File: src/rtl/isp_filter_ctrl_pkg.sv
// isp_pkg: filter encodings, index mapping and controller state type shared by the ISP filter controller.
package isp_pkg;
  localparam logic [7:0] BYPASS        = 8'h00;
  localparam logic [7:0] RED_FILTER    = 8'h01;
  localparam logic [7:0] GREEN_FILTER  = 8'h02;
  localparam logic [7:0] BLUE_FILTER   = 8'h04;
  localparam logic [7:0] GRAY_FILTER   = 8'h08;
  localparam logic [7:0] INVERT_FILTER = 8'h10;
  localparam logic [7:0] SEPIA_FILTER  = 8'h20;
  localparam logic [7:0] GAUSS_FILTER  = 8'h40;
  localparam logic [7:0] SOBEL_FILTER  = 8'h80;
  localparam int NUM_FILTERS = 9;
  typedef enum logic [1:0] {IDLE, PENDING, WARMUP} ctrl_state_e;
  function automatic logic [7:0] idx_to_onehot(input logic [3:0] idx);
    return idx == 4'd0 ? BYPASS : 8'd1 << (idx - 4'd1);
  endfunction
  function automatic logic is_windowed(input logic [7:0] f);
    return f == GAUSS_FILTER || f == SOBEL_FILTER;
  endfunction
endpackage

File: src/rtl/isp_filter_ctrl_btn_debounce.sv
// btn_debounce: 2-FF synchronizer, stability counter and one-cycle press pulse on an accepted rising level.
module btn_debounce #(
  parameter int DEBOUNCE_CYCLES = 1_000_000
) (
  input  logic clk,
  input  logic reset,
  input  logic btn,
  output logic press
);
  localparam int CW = $clog2(DEBOUNCE_CYCLES + 1);
  logic s1, s2, level;
  logic [CW-1:0] cnt;
  logic done;
  assign done = cnt == CW'(DEBOUNCE_CYCLES - 1) && s2 != level;
  always_ff @(posedge clk or negedge reset) begin
    if (!reset) begin
      s1 <= 1'b0;
      s2 <= 1'b0;
      level <= 1'b0;
      cnt <= '0;
      press <= 1'b0;
    end else begin
      s1 <= btn;
      s2 <= s1;
      cnt <= (s2 == level || done) ? '0 : cnt + 1'b1;
      level <= done ? s2 : level;
      press <= done && s2;
    end
  end
endmodule

File: src/rtl/isp_filter_ctrl.sv
// isp_filter_ctrl: button-driven one-hot filter select committed at frame boundaries, with line-buffer warm-up blanking.
// Optional ISP_FILTER_AUTOCYCLE_EN adds auto_en, stepping the filter every AUTO_FRAMES frames while idle.
module isp_filter_ctrl
  import isp_pkg::*;
#(
  parameter int DEBOUNCE_CYCLES = 1_000_000,
  parameter int WARMUP_LINES = 2
`ifdef ISP_FILTER_AUTOCYCLE_EN
  , parameter int AUTO_FRAMES = 120
`endif
) (
  input  logic clk,
  input  logic reset,
`ifdef ISP_FILTER_AUTOCYCLE_EN
  input  logic auto_en,
`endif
  input  logic btn_next,
  input  logic btn_prev,
  input  logic frame_start,
  input  logic line_start,
  output logic [7:0] filter_sel,
  output logic blank,
  output logic busy
);
  localparam int LW = $clog2(WARMUP_LINES + 1);
  localparam logic [3:0] LAST = 4'(NUM_FILTERS - 1);
  logic p_next, p_prev, nxt, prv, line_last;
  logic [3:0] req_idx, cur_idx, req_nx;
  logic [LW-1:0] line_cnt;
  ctrl_state_e state;
  btn_debounce #(.DEBOUNCE_CYCLES(DEBOUNCE_CYCLES)) u_next (.clk(clk), .reset(reset), .btn(btn_next), .press(p_next));
  btn_debounce #(.DEBOUNCE_CYCLES(DEBOUNCE_CYCLES)) u_prev (.clk(clk), .reset(reset), .btn(btn_prev), .press(p_prev));
`ifdef ISP_FILTER_AUTOCYCLE_EN
  localparam int FW = $clog2(AUTO_FRAMES + 1);
  logic [FW-1:0] frame_cnt;
  logic auto_next;
  assign auto_next = auto_en && state == IDLE && frame_start && frame_cnt == FW'(AUTO_FRAMES - 1);
  always_ff @(posedge clk or negedge reset) begin
    if (!reset) frame_cnt <= '0;
    else if (p_next || p_prev || !auto_en || auto_next) frame_cnt <= '0;
    else if (state == IDLE && frame_start) frame_cnt <= frame_cnt + 1'b1;
  end
  assign nxt = (p_next || auto_next) && !p_prev;
`else
  assign nxt = p_next && !p_prev;
`endif
  // Simultaneous presses cancel each other.
  assign prv = p_prev && !p_next;
  assign line_last = line_cnt == LW'(WARMUP_LINES - 1);
  always_comb req_nx = nxt ? (req_idx == LAST ? 4'd0 : req_idx + 4'd1) :
                       prv ? (req_idx == 4'd0 ? LAST : req_idx - 4'd1) : req_idx;
  assign busy = state != IDLE;
  assign blank = state == WARMUP;
  always_ff @(posedge clk or negedge reset) begin
    if (!reset) begin
      state <= IDLE;
      req_idx <= 4'd0;
      cur_idx <= 4'd0;
      line_cnt <= '0;
      filter_sel <= BYPASS;
    end else begin
      req_idx <= req_nx;
      case (state)
        IDLE: if (nxt || prv) state <= PENDING;
        PENDING: if (frame_start) begin
          cur_idx <= req_idx;
          filter_sel <= idx_to_onehot(req_idx);
          // A press landing on the commit edge stays queued for the next frame.
          state <= is_windowed(idx_to_onehot(req_idx)) ? WARMUP : (nxt || prv) ? PENDING : IDLE;
        end
        WARMUP: if (line_start) begin
          line_cnt <= line_last ? '0 : line_cnt + 1'b1;
          if (line_last) state <= req_nx == cur_idx ? IDLE : PENDING;
        end
        default: state <= IDLE;
      endcase
    end
  end
endmodule

File: config.mk
export PLATFORM = asap7
export DESIGN_NAME = isp_filter_ctrl
export DESIGN_NICKNAME = d
export VERILOG_FILES = /design/src/rtl/isp_filter_ctrl_pkg.sv /design/src/rtl/isp_filter_ctrl_btn_debounce.sv /design/src/rtl/isp_filter_ctrl.sv
export SDC_FILE = /design/constraint.sdc
export NUM_CORES = 1
export LEC_CHECK = 0
export BUFFER_PORTS_ARGS = -buffer_cell BUFx4_ASAP7_75t_R
export CAP_MARGIN = 20
export CORE_MARGIN = 3
export CORE_UTILIZATION = 45
export CORNER = TC
export CTS_BUF_LIST = BUFx4_ASAP7_75t_R
export DETAILED_ROUTE_END_ITERATION = 10
export GPL_TIMING_DRIVEN = 0
export PLACE_DENSITY = 0.66
export SETUP_SLACK_MARGIN = 50.0
export SKIP_CTS_REPAIR_TIMING = 1
export SYNTH_ARGS = -nofsm -noshare
export SYNTH_HDL_FRONTEND = slang
export SYNTH_SLANG_ARGS = --single-unit
File: constraint.sdc
# times in ps, capacitances in fF
create_clock -name clk -period 450 [get_ports clk]
set_clock_uncertainty 5 [all_clocks]
set_input_delay 22.5 -clock clk [delete_from_list [all_inputs] [get_ports clk]]
set_output_delay 22.5 -clock clk [all_outputs]
set_load 0.5 [all_outputs]
==> results.py, run 1 <==
metrics = {
    "yosys": {
        "yosysSeqAreaShare_pct": 51.3,
        "async_flop_share_pct": 100,
        "synth_area_leaders": "DFFASRHQNx1, AND3x1, NAND2x1",
        "synth.most_common_cell": "DFFASRHQNx1",
        "synth_top_cell_area_share_pct": 51.3,
        "synth_area_leader_cell": "DFFASRHQNx1",
        "ys_warn_count": 1,
        "ys_seq_elements": 68,
        "yosys.cell_types.count": 29,
        "syn-cell-area_um2": 50.3,
        "syn_avg_cell_area_um2": 0.150,
        "synthFlopType": "DFFASRHQNx1",
        "syn_inst": 334,
        "synth_common_cells": "DFFASRHQNx1, AND3x1, NAND2x1",
    },
    "worst_setup_path": {
        "startpoint_type": "flip-flop",
        "crit_type": "flip-flop to flip-flop",
        "worstReg2RegStart": "u_next.cnt[0]",
        "crit_fanout": 6,
        "reg2reg_depth": 6,
        "r2r-end": "u_next.cnt[17]",
        "critPathCaptureType": "flip-flop",
        "worstPathRequired_ps": 492,
        "r2r_slack_ps": 69,
        "worstPathArrival_ps": 423,
    },
    "cts": {
        "clock_latency_ps": 63,
        "cts_tree": "done",
        "cts_root_buf": "BUFx4",
        "numCtsBuffers": 9,
        "cts.sink_count": 68,
        "clk_pin_slew_ps": 24,
        "clockBufferDepth": 2,
        "h-tree-depth": 3,
    },
    "power_and_ir_drop": {
        "ir_worst_vdd_mv": 2.21,
        "finalPower_mw": 0.239,
        "p_per_area_nw_per_um2": 4030,
        "p_leak_nw": 44.2,
    },
    "grt": {
        "gr-usage-all-layers_pct": 3.63,
        "grt_pass1_vias": 3060,
        "grt_overflow": 0,
        "grt_pass1_wl_mm": 1.39,
        "grt_max_degree": 69,
    },
    "drt": {
        "remaining_drc_errors": 0,
        "wl_um": 814,
        "drt_iter0_markers": 100,
        "drtAntennaViolNets": 0,
        "wire_per_inst_um": 1.57,
        "drtPass1Iterations": 3,
        "vias_per_cell": 6.24,
        "vias": 3246,
    },
    "placed_design": {
        "dp_hpwl_um": 576,
        "port_buffers": 15,
        "gp_congestion": 0.492,
        "dp.cells": 492,
    },
    "floorplanning": {
        "initial_utilization_pct": 46.5,
        "die_w_um": 16.6,
        "dieArea_um2": 274,
        "fp.dieH_um": 16.6,
        "io_pins": 16,
        "coreArea_um2": 108,
        "row_count": 38,
    },
    "finish": {
        "layout.cells.non_filler": 520,
        "antenna_cells": 0,
        "drive_gt1_share_pct": 25.9,
        "nets": 445,
        "area_growth_pct": 18.1,
    },
    "timing": {
        "setup_viol": 0,
        "hold_violations": 0,
        "fin_crit_sh_pct": 84.7,
        "relSlewSlack_pct": 45.3,
        "final_max_slew_viol_count": 0,
        "rsz0062_at_grt": "false",
        "min_period_ps": 381,
        "fmax_ghz": 2.62,
        "setup_tns_ps": 0,
        "max_slew.worst_pin.slew_ps": 175,
    },
    "min_path": {
        "hp-class": "input port to asynchronous set/reset pin",
    },
    "run": {
        "drv_cap": 0,
    },
    "outcome": {
        "status": "finished, final reports clean",
    },
}
## layer usage
layer | global-route usage, % | wire (um) | vias to the layer above
M5 | 0.935 | 11 | 0
M4 | 1.28 | 49 | 17
M7 | 0 | 0 | -
M1 | - | - | 1283
M2 | 8.24 | 352 | 1838
M3 | 7.14 | 401 | 108
M6 | 0 | 0 | 0
## worst max path at each step
stage	start	end	cells after the start
finish	u_next.cnt[0]	u_next.cnt[17]	6
floorplan	u_prev.cnt[0]	u_prev.cnt[18]	6
global placement	u_prev.cnt[0]	u_prev.cnt[18]	6
CTS	u_prev.cnt[0]	u_prev.cnt[18]	6
detailed placement	u_prev.cnt[0]	u_prev.cnt[18]	6
global route	u_prev.cnt[0]	u_prev.cnt[18]	6
## cell type report
cell class,count,area (um2)
buffer,11,0.802
inverter,34,1.49
fill,576,48.7
multi-input combinational,220,22.1
sequential,68,25.8
tap,76,2.22
clock buffer,10,1.02
clock inverter,6,0.481
timing repair buffer,27,2.43
tie,68,2.97
## logic make-up after synthesis
logic type	count (synthesis)	synth area share [%]
AND/OR/NAND/NOR	164	30.3
AO/OA/AOI/OAI	41	8.99
buffers and inverters	45	4.55
XOR/XNOR	15	4.82
other	1	0.0870
flip-flops	68	51.3
## worst max-delay path, cell delays in order (launching register included)
cell	delay, ps
DFFASRHQNx1	80
OR5x1	70
OR4x1	55
OR4x1	55
OR3x1	43
XOR2x2	38
AND2x2	19
## state kept, by name (all words and copies together) (netlist names)
name / count
u_prev.level: 1
state: 2
u_next.cnt: 20
u_prev.s2: 1
u_next.level: 1
line_cnt: 2
u_next.press: 1
u_next.s2: 1
u_next.s1: 1
req_idx: 4
u_prev.cnt: 20
cur_idx: 4
u_prev.s1: 1
u_prev.press: 1
filter_sel: 8
## layout by cell type, fill, tap and decap left out, drive strengths merged
cell type	netlist	routed
OR3	15	15
OA21	13	13
XOR2	9	9
AO221	1	1
BUF	11	48
OAI21	9	9
TIEHI	1	68
AND3	40	40
XNOR2	6	6
NAND2	38	38
INV	34	40
AOI211	1	1
AND5	8	8
AND4	6	6
OAI22	1	1
OR2	17	17
AND2	13	13
AOI21	1	1
NOR3	2	2
OA211	3	3
OR4	9	9
DFFASRHQN	68	68
NOR2	9	9
AO21	10	10
OR5	7	7
AO32	1	1
OA31	1	1
## metrics by stage
| stage | hold slack [ps] | worst slack, ps | util [%] | area (um2) |
|---|---|---|---|---|
| 2_1_floorplan | -3.66 | 79.4 | - | 53.2 |
| 3_3_place_gp | 30.2 | 61.6 | 52.7 | 56.9 |
| 3_5_place_dp | 30.2 | 59.1 | 52.7 | 56.9 |
| 4_1_cts | -41.1 | 52.3 | 54.1 | 58.4 |
| 5_1_grt | 8.69 | 57.0 | 54.9 | 59.3 |
| 6_report | 7.99 | 68.6 | 54.9 | 59.3 |
## power by group
part | internal [mW] | switching [mW]
registers | 0.107 | 0.00207
clock network | 0.0458 | 0.0674
logic | 0.00547 | 0.0110
total | 0.159 | 0.0805
No activity file was read; power rests on OpenSTA's default activity.
==> inputs of run 2 (changes only) <==
==> constraint.sdc (replaced) <==
# times in ps, capacitances in fF
create_clock -name clk -period 365 [get_ports clk]
set_clock_uncertainty 5 [all_clocks]
set_input_delay 18.25 -clock clk [delete_from_list [all_inputs] [get_ports clk]]
set_output_delay 18.25 -clock clk [all_outputs]
set_load 0.5 [all_outputs]
==> run 2 against run 1 <==
Net effect:
- core utilization is 3.2 points higher
- clock power up 22%
- cell area is 5.7% higher
- highest routed layer unchanged
- critical path depth stayed put
==> results.py, run 2 (synthesis results as in run 1) <==
metrics = {
    "worst_setup_path": {
        "reg2reg_depth": 6,
        "slowest_delay_ps": 74,
        "startpoint_type": "flip-flop",
        "crit_fanout": 5,
        "worstPathRequired_ps": 404,
        "startpoint": "u_prev.cnt[1]",
        "worstPathArrival_ps": 404,
        "crit_top_cell": "OR5x1",
        "r2r-end": "u_prev.cnt[18]",
        "crit_type": "flip-flop to flip-flop",
        "r2r_slack_ps": 0.5,
        "worstReg2RegStart": "u_prev.cnt[1]",
        "crit_chain": "OR5x1 > OR5x1 > OR4x1 > OR3x1 > XOR2x2 > AND2x2",
        "critPathCaptureType": "flip-flop",
        "worst_path_max_delay_cell": "DFFASRHQNx1",
    },
    "drt": {
        "wire_per_inst_um": 1.55,
        "drtPass1Iterations": 4,
        "vias": 3419,
        "wl_um": 853,
        "remaining_drc_errors": 0,
        "vias_per_cell": 6.19,
        "drt_iter0_markers": 90,
        "drtAntennaViolNets": 0,
    },
    "grt": {
        "gr-usage-all-layers_pct": 3.56,
        "grt_pass1_vias": 3039,
        "grt_pass1_wl_mm": 1.36,
        "grt_max_degree": 69,
        "grt_overflow": 0,
    },
    "floorplanning": {
        "fp.dieH_um": 16.6,
        "row_count": 38,
        "io_pins": 16,
        "dieArea_um2": 274,
        "die_w_um": 16.6,
        "initial_utilization_pct": 46.5,
        "coreArea_um2": 108,
    },
    "finish": {
        "layout.cells.non_filler": 552,
        "top_regs": "u_next.cnt: 20 flops, u_prev.cnt: 20 flops, filter_sel: 8 flops",
        "drive_gt1_share_pct": 31.5,
        "fillers": 575,
        "area_growth_pct": 24.9,
        "nets": 477,
        "final_cell_mix": "DFFASRHQNx1, TIEHIx1, AND3x1",
        "antenna_cells": 0,
    },
    "power_and_ir_drop": {
        "p_leak_nw": 50.6,
        "ir_worst_vdd_mv": 2.01,
        "p_per_area_nw_per_um2": 4760,
    },
    "min_path": {
        "hp-class": "input port to flip-flop",
        "hold_end": "u_prev.s1",
        "min_from": "btn_prev",
        "min_delay_path_depth": 4,
    },
    "cts": {
        "cts_root_buf": "BUFx4",
        "cts.sink_count": 68,
        "clock_latency_ps": 62,
        "cts_tree": "done",
        "numCtsBuffers": 9,
        "clk_pin_slew_ps": 24,
        "h-tree-depth": 3,
        "clockBufferDepth": 2,
    },
    "timing": {
        "fin_ws_ps": 0.535,
        "max_slew.worst_pin.slew_ps": 122,
        "min_period_ps": 364,
        "fmax_ghz": 2.74,
        "hold_violations": 0,
        "relSlewSlack_pct": 62.0,
        "final_max_slew_viol_count": 0,
        "rsz0062_at_grt": "true",
        "fin_crit_sh_pct": 99.9,
        "setup_viol": 0,
    },
    "placed_design": {
        "dp.cells": 492,
        "port_buffers": 15,
        "post-place-ws_ps": -20.7,
        "gp_congestion": 0.509,
        "dp_hpwl_um": 571,
    },
    "run": {
        "drv_cap": 0,
    },
    "outcome": {
        "status": "finished, final reports clean",
    },
}
run 2: metrics by stage:
step	hold slack [ps]	area, um2	setup TNS, ps	total power [mW]	util (%)
after detailed placement	25.9	57.0	-33.6	0.157	52.8
final	9.22	62.8	0	0.299	58.1
after CTS	-43.8	58.5	-58.7	0.294	54.2
after global routing	6.20	62.8	-11.4	0.311	58.1
after floorplan	-7.91	53.3	-2.89	0.151	-
after global placement	25.9	57.0	-34.9	0.157	52.8
run 2: how the worst max path moves through the flow:
stage                     end  slack (ps)  depth (start not counted)
5_1_grt        u_prev.cnt[18]         -11                          6
3_5_place_dp   u_prev.cnt[18]         -21                          6
6_report       u_prev.cnt[18]         0.5                          6
2_1_floorplan  u_prev.cnt[18]          -3                          6
3_3_place_gp   u_prev.cnt[18]         -21                          6
4_1_cts        u_prev.cnt[18]         -28                          6
run 2: worst max-delay path, delay by kind of cell (launching register included):
family | cells | cell delay, ps
xor+xnor | 1 | 34
simple gates | 5 | 232
flops | 1 | 74
run 2: power breakdown:
group | internal (mW) | switching, mW | total, mW | leakage (nW)
clock | 0.0560 | 0.0816 | 0.138 | 1.73
combinational | 0.0112 | 0.0152 | 0.0265 | 38.7
sequential | 0.132 | 0.00216 | 0.134 | 10.2
run 2: cell type report:
class	count	area, um2	area share, %
Sequential cell	68	25.8	41.1
Timing Repair Buffer	59	5.39	8.60
Multi-Input combinational cell	220	22.4	35.8
Tap cell	76	2.22	3.53
Clock inverter	6	0.481	0.767
Buffer	11	0.948	1.51
Clock buffer	10	1.02	1.63
Tie cell	68	2.97	4.74
Inverter	34	1.50	2.39
run 2: metal layers:
metal / routed length [um] / up-vias / track usage, %
M1: - / 1347 / -
M5: 13 / 0 / 0.921
M4: 45 / 19 / 1.21
M7: 0 / - / 0
M3: 439 / 102 / 7.04
M6: 0 / 0 / 0
M2: 354 / 1951 / 8.07
==> inputs of run 3 (changes only) <==
--- a/config.mk
+++ b/config.mk
@@ -8,12 +8,12 @@
 export BUFFER_PORTS_ARGS = -buffer_cell BUFx4_ASAP7_75t_R
 export CAP_MARGIN = 20
 export CORE_MARGIN = 3
-export CORE_UTILIZATION = 45
+export CORE_UTILIZATION = 55
 export CORNER = TC
 export CTS_BUF_LIST = BUFx4_ASAP7_75t_R
 export DETAILED_ROUTE_END_ITERATION = 10
 export GPL_TIMING_DRIVEN = 0
-export PLACE_DENSITY = 0.66
+export PLACE_DENSITY = 0.77
 export SETUP_SLACK_MARGIN = 50.0
 export SKIP_CTS_REPAIR_TIMING = 1
 export SYNTH_ARGS = -nofsm -noshare
==> run 3 against run 2 <==
Net effect:
- the run now ends with hold timing unresolved
- die area shrank 12%
- worst hold slack lost 14 ps
- sequential power hardly changed
- cell area is 1.8% lower
- final cell count down 2.7%
- critical endpoint is now u_next.cnt[17]
- largest power group unchanged
==> results.py, run 3 (synthesis results as in run 1) <==
metrics = {
    "outcome": {
        "status": "finished, violations left",
        "violations": "hold timing",
    },
    "worst_setup_path": {
        "crit_type": "flip-flop to flip-flop",
        "startpoint_type": "flip-flop",
        "worstPathRequired_ps": 406,
        "slowest_delay_ps": 73,
        "crit_top_cell": "OR4x1",
        "crit_chain": "OR5x1 > OR4x1 > OR4x1 > OR3x1 > XOR2x2 > AND2x2",
        "crit_fanout": 5,
        "critPathCaptureType": "flip-flop",
        "crit_buf_inv": 0,
        "cp_top_family": "simple AND/OR/NAND/NOR gates",
        "worst_path_max_delay_cell": "DFFASRHQNx1",
        "worstPathArrival_ps": 400,
    },
    "timing": {
        "rsz0062_at_grt": "true",
        "relSlewSlack_pct": 39.1,
        "setup_tns_ps": 0,
        "fmax_ghz": 2.79,
        "setup_viol": 0,
        "fin_crit_sh_pct": 98.3,
        "min_period_ps": 359,
        "final_max_slew_viol_count": 0,
        "max_slew.worst_pin.slew_ps": 195,
        "finalHoldWorstSlack_ps": -4.89,
        "hold_violations": 5,
    },
    "run": {
        "drv_cap": 0,
    },
    "floorplanning": {
        "die_w_um": 15.6,
        "dieArea_um2": 242,
        "coreArea_um2": 87.2,
        "initial_utilization_pct": 57.6,
        "io_pins": 16,
        "row_count": 34,
        "fp.dieH_um": 15.6,
    },
    "cts": {
        "clk_pin_slew_ps": 25,
        "clock_latency_ps": 63,
        "h-tree-depth": 3,
        "cts_tree": "done",
        "numCtsBuffers": 9,
        "clockBufferDepth": 2,
        "cts_root_buf": "BUFx4",
        "cts.sink_count": 68,
    },
    "grt": {
        "grt_max_degree": 69,
        "grt_pass1_vias": 2986,
        "grt_pass1_wl_mm": 1.35,
        "gr-usage-all-layers_pct": 4.07,
        "grt_overflow": 0,
    },
    "drt": {
        "drtAntennaViolNets": 0,
        "vias": 3433,
        "wl_um": 845,
        "vias_per_cell": 6.39,
        "remaining_drc_errors": 0,
        "drt_iter0_markers": 73,
        "drtPass1Iterations": 3,
        "wire_per_inst_um": 1.57,
    },
    "finish": {
        "antenna_cells": 0,
        "final_cell_mix": "DFFASRHQNx1, TIEHIx1, AND3x1",
        "nets": 470,
        "area_growth_pct": 22.6,
        "fillers": 477,
        "drive_gt1_share_pct": 30.1,
        "finalInstanceArea_um2": 61.6,
        "top_regs": "u_next.cnt: 20 flops, u_prev.cnt: 20 flops, filter_sel: 8 flops",
    },
    "placed_design": {
        "gp_congestion": 0.520,
        "port_buffers": 15,
        "postPlaceCellArea_um2": 56.8,
        "dp_hpwl_um": 569,
    },
    "power_and_ir_drop": {
        "p_per_area_nw_per_um2": 4840,
        "finalPower_mw": 0.298,
        "p_leak_nw": 49.1,
        "ir_worst_vdd_mv": 1.71,
    },
    "min_path": {
        "hp-class": "input port to asynchronous set/reset pin",
    },
}
==> run 3: layout make-up <==
| cell class | instances | area [um2] | area share (%) |
|---|---|---|---|
| multi-input combinational | 220 | 22.3 | 36.1 |
| sequential | 68 | 25.8 | 41.8 |
| clock buffer | 11 | 1.12 | 1.82 |
| buffer | 11 | 0.889 | 1.44 |
| timing repair buffer | 52 | 4.74 | 7.69 |
| inverter | 34 | 1.49 | 2.41 |
| tap | 68 | 1.98 | 3.22 |
| clock inverter | 5 | 0.365 | 0.592 |
| tie | 68 | 2.97 | 4.83 |
==> run 3: through the flow <==
step,utilization [%],cells,setup WS (ps)
2_1_floorplan,-,401,-2.89
3_3_place_gp,65.1,484,-18.4
3_5_place_dp,65.1,484,-19.6
4_1_cts,66.8,500,-25.9
5_1_grt,70.6,537,-1.10
6_report,70.6,537,6.06
==> run 3: worst paths after layout <==
check	cells after the start	slack (ps)	to	start
max	6	6	u_next.cnt[17]	u_next.cnt[2]
min	3	-5	state[0]	reset
max reg2reg	6	6	u_next.cnt[17]	u_next.cnt[2]
min reg2reg	1	42	u_prev.s2	u_prev.s1
max in group asynchronous	4	284	cur_idx[0]	reset
min in group clk	4	9	u_prev.s1	btn_prev
==> run 3: routing by layer <==
| metal | up-vias | global-route usage (%) | routed length, um | share of wire (%) |
|---|---|---|---|---|
| M7 | - | 0 | 0 | 0 |
| M6 | 0 | 0 | 0 | 0 |
| M5 | 0 | 0.928 | 11 | 1.3 |
| M4 | 22 | 1.49 | 63 | 7.5 |
| M3 | 170 | 8.14 | 442 | 52 |
| M2 | 1908 | 9.18 | 327 | 39 |
| M1 | 1333 | - | - | - |
==> run 3: tightest hold or removal path, stage by stage <==
cell and delay [ps]:
BUFx2 13, BUFx2 16, BUFx4 47
==> run 3: power by group <==
group	switching [mW]	total, mW	internal (mW)
clock	0.0790	0.138	0.0591
sequential	0.00230	0.135	0.132
combinational	0.0150	0.0254	0.0104
total	0.0963	0.298	0.202
